==> src/rtl/bullet_pkg.sv <==
// bullet_pkg: screen geometry, bullet direction enum and the box-overlap test shared
// with the plane-collision logic.
package bullet_pkg;
  localparam int COORD_W = 11;
  localparam int SCREEN_W = 800;
  localparam int SCREEN_H = 600;
  localparam int BUL_SZ = 4;
  typedef enum logic {DIR_RIGHT, DIR_LEFT} dir_e;
  // Half-open boxes [c,c+w) x [r,r+h); evaluated wide so edge sums never wrap.
  function automatic logic box_overlap(
    input int unsigned ar, ac, ah, aw,
    input int unsigned br, bc, bh, bw
  );
    return (ac < bc + bw) && (bc < ac + aw) && (ar < br + bh) && (br < ar + ah);
  endfunction
endpackage

==> src/rtl/bullet_slot_alloc.sv <==
// bullet_slot_alloc: lowest-index free slot priority encoder.
module bullet_slot_alloc #(
  parameter int SLOTS = 16,
  parameter int IW = 4
) (
  input  logic [SLOTS-1:0] free_i,
  output logic [IW-1:0]    idx_o,
  output logic             valid_o
);
  always_comb begin
    idx_o = '0;
    valid_o = 1'b0;
    for (int i = SLOTS - 1; i >= 0; i--) begin
      idx_o = free_i[i] ? IW'(i) : idx_o;
      valid_o = valid_o | free_i[i];
    end
  end
endmodule

==> src/rtl/bullet_pool.sv <==
// bullet_pool: per-player projectile pool with spawn, tick movement, target hits and pixel flag.
// Optional fire cooldown enabled by defining BULLET_POOL_COOLDOWN_EN.
module bullet_pool #(
  parameter int SLOTS = 16,
  parameter int COORD_W = bullet_pkg::COORD_W,
  parameter int SCREEN_W = bullet_pkg::SCREEN_W,
  parameter int BUL_SZ = bullet_pkg::BUL_SZ,
  parameter int STEP = 4,
  parameter bullet_pkg::dir_e DIR = bullet_pkg::DIR_RIGHT,
  parameter int TICK_DIV = 25_000_000,
  parameter int TGT_W = 40,
  parameter int TGT_H = 40,
  parameter int COOLDOWN = 5_000_000
) (
  input  logic               clk,
  input  logic               rst,
  input  logic               fire,
  input  logic [COORD_W-1:0] spawn_row,
  input  logic [COORD_W-1:0] spawn_col,
  input  logic [COORD_W-1:0] tgt_row,
  input  logic [COORD_W-1:0] tgt_col,
  input  logic [COORD_W-1:0] pix_row,
  input  logic [COORD_W-1:0] pix_col,
  output logic               pix_on,
  output logic               hit,
  output logic [7:0]         hit_count,
  output logic [SLOTS-1:0]   alive,
  output logic               full,
  output logic               fire_drop
);
  import bullet_pkg::*;
  localparam int CW = COORD_W + 1;
  localparam int IW = SLOTS > 1 ? $clog2(SLOTS) : 1;
  localparam int TW = TICK_DIV > 1 ? $clog2(TICK_DIV) : 1;
  logic [COORD_W-1:0] row_q [SLOTS];
  logic [COORD_W-1:0] row_d [SLOTS];
  logic [COORD_W-1:0] col_q [SLOTS];
  logic [COORD_W-1:0] col_d [SLOTS];
  logic [SLOTS-1:0] alive_q, alive_d, hit_v, pix_v;
  logic [TW-1:0] cnt_q;
  logic [7:0] hc_q;
  logic hit_q, drop_q, pix_q, tick, accept, idx_ok;
  logic [IW-1:0] idx;

  bullet_slot_alloc #(.SLOTS(SLOTS), .IW(IW)) u_alloc (
    .free_i(~alive_q),
    .idx_o(idx),
    .valid_o(idx_ok)
  );

  assign tick = cnt_q == TW'(TICK_DIV - 1);

`ifdef BULLET_POOL_COOLDOWN_EN
  localparam int DW = $clog2(COOLDOWN + 1);
  logic [DW-1:0] cd_q;
  assign accept = fire & idx_ok & (cd_q == '0);
  always_ff @(posedge clk or posedge rst)
    if (rst) cd_q <= '0;
    else cd_q <= accept ? DW'(COOLDOWN) : (cd_q != '0 ? cd_q - 1'b1 : cd_q);
`else
  assign accept = fire & idx_ok;
`endif

  always_comb begin
    hit_v = '0;
    pix_v = '0;
    for (int i = 0; i < SLOTS; i++) begin
      hit_v[i] = alive_q[i] & box_overlap(32'(row_q[i]), 32'(col_q[i]), BUL_SZ, BUL_SZ,
                                          32'(tgt_row), 32'(tgt_col), TGT_H, TGT_W);
      pix_v[i] = alive_q[i] & box_overlap(32'(row_q[i]), 32'(col_q[i]), BUL_SZ, BUL_SZ,
                                          32'(pix_row), 32'(pix_col), 1, 1);
    end
  end

  // Collision wins over movement; allocation uses the pre-cycle mask so a slot
  // freed this cycle cannot be refilled until the next one.
  always_comb begin
    alive_d = alive_q;
    row_d = row_q;
    col_d = col_q;
    for (int i = 0; i < SLOTS; i++) begin
      if (hit_v[i]) alive_d[i] = 1'b0;
      else if (tick && alive_q[i]) begin
        alive_d[i] = (DIR == DIR_RIGHT)
                   ? !(CW'(col_q[i]) + CW'(STEP) > CW'(SCREEN_W - BUL_SZ))
                   : !(CW'(col_q[i]) < CW'(STEP));
        col_d[i] = (DIR == DIR_RIGHT) ? col_q[i] + COORD_W'(STEP) : col_q[i] - COORD_W'(STEP);
      end
    end
    if (accept) begin
      alive_d[idx] = 1'b1;
      row_d[idx] = spawn_row;
      col_d[idx] = spawn_col;
    end
  end

  always_ff @(posedge clk or posedge rst)
    if (rst) begin
      alive_q <= '0;
      cnt_q <= '0;
      hc_q <= '0;
      hit_q <= 1'b0;
      drop_q <= 1'b0;
      pix_q <= 1'b0;
      for (int i = 0; i < SLOTS; i++) begin
        row_q[i] <= '0;
        col_q[i] <= '0;
      end
    end else begin
      alive_q <= alive_d;
      row_q <= row_d;
      col_q <= col_d;
      cnt_q <= tick ? '0 : cnt_q + 1'b1;
      hc_q <= (|hit_v && hc_q != 8'hFF) ? hc_q + 8'd1 : hc_q;
      hit_q <= |hit_v;
      drop_q <= fire & ~accept;
      pix_q <= |pix_v;
    end

  assign alive = alive_q;
  assign full = &alive_q;
  assign hit = hit_q;
  assign hit_count = hc_q;
  assign fire_drop = drop_q;
  assign pix_on = pix_q;
endmodule

==> config.mk <==
export PLATFORM = asap7
export DESIGN_NAME = bullet_pool
export DESIGN_NICKNAME = d
export VERILOG_FILES = /design/src/rtl/bullet_pkg.sv /design/src/rtl/bullet_slot_alloc.sv /design/src/rtl/bullet_pool.sv
export SDC_FILE = /design/constraint.sdc
export NUM_CORES = 2
export LEC_CHECK = 0
export BUFFER_PORTS_ARGS = -buffer_cell BUFx3_ASAP7_75t_R
export CAP_MARGIN = 25
export CORE_MARGIN = 1.5
export CORE_UTILIZATION = 40
export CORNER = TC
export DETAILED_ROUTE_END_ITERATION = 16
export HOLD_SLACK_MARGIN = 15.0
export PLACE_DENSITY = 0.56
export SYNTH_ARGS = -nofsm -noshare
export SYNTH_HDL_FRONTEND = slang
export SYNTH_HIERARCHICAL = 1
export SYNTH_MINIMUM_KEEP_SIZE = 0
export SYNTH_SLANG_ARGS = --single-unit
==> constraint.sdc <==
# times in ps, capacitances in fF
create_clock -name clk -period 1770 [get_ports clk]
set_clock_uncertainty 15 [all_clocks]
set_input_delay 354 -clock clk [delete_from_list [all_inputs] [get_ports clk]]
set_output_delay 354 -clock clk [all_outputs]
set_load 2 [all_outputs]
==> results by group <==
STA
  • Final period util: 0.5676
  • Setup TNS: 0 ps
  • Final slew viol count: 0
  • Final Critical Period: 1005 ps
  • Rel. slew slack: 0.09941
  • Final hold violation count: 0
  • RSZ-0062 raised after global routing: false
  • Fmax: 0.9953 GHz
  • Setup Viol. Count Final: 0
  • Actual slew at the worst max-slew pin: 288.2 ps

CTS
  • PostCTS Resize Cnt: 0
  • Post-CTS Setup Inserts: 0
  • CTS tree: built
  • Clock sinks: 404
  • Hold-fix buffers, CTS: 0
  • H-tree depth: 1
  • Cts bufs inserted: 30
  • Clk Latency, worst-skew pair: 105 ps
  • Worst-path clk slew: 15 ps
  • Root Buffer: BUFx16f
  • CTS Buffer Depth: 3

Power and ir drop
  • VDD IR max: 1.248 mV
  • Pwr Total: 2.147 mW
  • Pwr dens: 2607 mW/mm²
  • Pleak: 658.4 nW

Floorplan
  • Die ar.: 0.002325 mm²
  • Core area: 0.002038 mm²
  • Die height: 48.22 µm
  • Number of I/O pins: 97
  • Initial Util: 0.4014
  • Core Rows: 167
  • Die W: 48.22 µm

Critical path
  • CP Max Fanout: 33
  • Worst Path Required: 1831 ps
  • Worst Path Class, Setup: primary input to flop
  • Critical Path Start Type: primary input
  • Setup crit end kind: flop
  • Reg-to-Reg Start: alive[15]$_DFF_PP0_
  • Worst setup path start: tgt_col[3]
  • Arrival @ worst endpoint: 1066 ps
  • R2R setup slack: 1073 ps

Logic synthesis
  • Mapped Cells: 6801
  • Top post-synthesis cells by area: DFFASRHQNx1 19%, XNOR2x2 7.3%, AO21x1 7.2%
  • Post-synth ARST share: 1.000
  • Mean Syn Cell Area: 0.1203 µm²
  • Synth warnings: 33
  • Cell area after synthesis: 818.1 µm²
  • Area fraction of the dominant cell type after synthesis: 0.1872
  • Post-synth top cells: 701 x BUFx2, 675 x AO21x1, 534 x OA21x2
  • Leading area contributor after synthesis: DFFASRHQNx1
  • Sequential area share after synthesis: 0.1872
  • Main flop type after synthesis: DFFASRHQNx1
  • Most common cell in the netlist: BUFx2
  • Post-synthesis cell type count: 54
  • Synthesized flop and latch total: 404

Routing
  • DRT M2 WL: 10.25 mm
  • DR vias: 74910
  • First-pass detailed-route iteration total: 4
  • Routed vias/inst: 10.56
  • DR WL/cell: 4.357 µm
  • M3 WL: 15.37 mm
  • DRC: 0
  • Antenna viol nets, final: 0
  • DR iter-0 viols: 2444
  • WL M4: 4.291 mm
  • Routed WL: 30.90 mm

GRT
  • Aggregate global-route resource usage: 0.1504
  • First-pass GRT wire length: 42.02 mm
  • Largest net degree at the start of global routing: 62
  • Vias in the first global route: 60720
  • Gr ovfl total: 0

Cells and area
  • Share of layout cells above drive strength 1: 0.3681
  • Number of diodes: 0
  • NumNets Final: 6722
  • Post-layout util: 0.4042
  • Area Overhead vs Synth: 0.6807%

Place
  • Routability Congestion: 0.6673
  • HPWL Detailed: 22.29 mm
  • I/O Buffers: 96

Flow run
  • Number of max-cap violations: 0

Min path
  • Hold Crit Class: flop to flop
  • Hold Path Origin: cnt_q[0]$_DFF_PP0_

Run status
  • Outcome: finished, final reports clean
-- path summary, 6_finish.rpt --
kind                                             to  depth (start not counted)
setup reg to reg               col_q[141]$_DFF_PP0_                         11
hold / removal                   cnt_q[0]$_DFF_PP0_                          0
max in group asynchronous     row_q[91]$_DFFE_PP0P_                          5
setup / recovery           hit_count[1]$_DFFE_PP0P_                         14
min in group asynchronous       col_q[26]$_DFF_PP0_                          2
hold reg to reg                  cnt_q[0]$_DFF_PP0_                          0
-- layout make-up --
| cell class | instances | area [µm²] |
|---|---|---|
| fill | 10520 | 1214 |
| multi-input combinational | 5265 | 592.4 |
| sequential | 404 | 153.1 |
| tie | 404 | 17.67 |
| inverter | 378 | 16.58 |
| timing repair buffer | 170 | 15.22 |
| clock buffer | 43 | 14.76 |
| tap | 418 | 12.19 |
| clock inverter | 11 | 1.735 |
-- per-layer routing --
| metal | up-vias | part of all wire | track usage |
|---|---|---|---|
| M1 | 24500 | - | - |
| M2 | 42900 | 0.33 | 0.3314 |
| M3 | 6836 | 0.50 | 0.3196 |
| M4 | 630 | 0.14 | 0.04841 |
| M5 | 33 | 0.029 | 0.02688 |
| M6 | 12 | 0.0011 | 0.0005817 |
| M7 | - | 0.0015 | 0.001969 |
-- state kept, by name, indices dropped and copies added (netlist names) --
register and flops:
pix_on 1, col_q 176, hit_count 8, alive 16, cnt_q 25, row_q 176, hit 1, fire_drop 1
-- cell families after synthesis --
kind of cell / after synthesis / synth area share
AOI/OAI and AO/OA: 2554 / 0.3706
xor gates and xnor gates: 425 / 0.08344
adders and majority gates: 217 / 0.03481
buffers and inverters: 1131 / 0.08867
DFF: 404 / 0.1872
other: 1 / 0.00005347
and+or+nand+nor: 2069 / 0.2352
-- power breakdown --
group | switching [mW] | internal [mW]
sequential | 0.217 | 0.332
clock | 0.124 | 0.188
combinational | 0.619 | 0.667
-- through the flow --
| step | hold WS [ps] | setup WS [ps] | cell area [µm²] | std cells |
|---|---|---|---|---|
| 2_1_floorplan | 40.18 | 276.1 | 835.7 | 7204 |
| 4_1_cts | 46.16 | 793.7 | 823.7 | 7093 |
| 3_3_place_gp | 42.85 | 669.6 | 806.8 | 7037 |
| 6_report | 45.93 | 765.3 | 823.7 | 7093 |
| 3_5_place_dp | 43.03 | 685.9 | 807.2 | 7039 |
| 5_1_grt | 47.74 | 762.9 | 823.7 | 7093 |
-- critical path, stage by stage --
cell     delay [ps]
BUFx3            39
BUFx3            69
AO21x2           85
AOI21x1          80
BUFx10           53
XNOR2x2          37
AO221x1          35
AO221x1          39
NAND2x1          22
OR5x1            30
AND4x1           36
AND5x1           97
AND3x1           43
OR3x1            17
-- placed cells by master, fill, tap and decap left out, drive strengths merged, types with 217 or more instances in the layout --
| master | count |
|---|---|
| DFFASRHQN | 404 |
| OR3 | 373 |
| INV | 386 |
| XNOR2 | 381 |
| AND3 | 347 |
| TIEHI | 404 |
| MAJ | 217 |
| AND2 | 268 |
| OR2 | 234 |
| OA211 | 217 |
| NAND2 | 301 |
| OA21 | 534 |
| AO21 | 679 |
No activity file was read; power rests on OpenSTA's default activity.
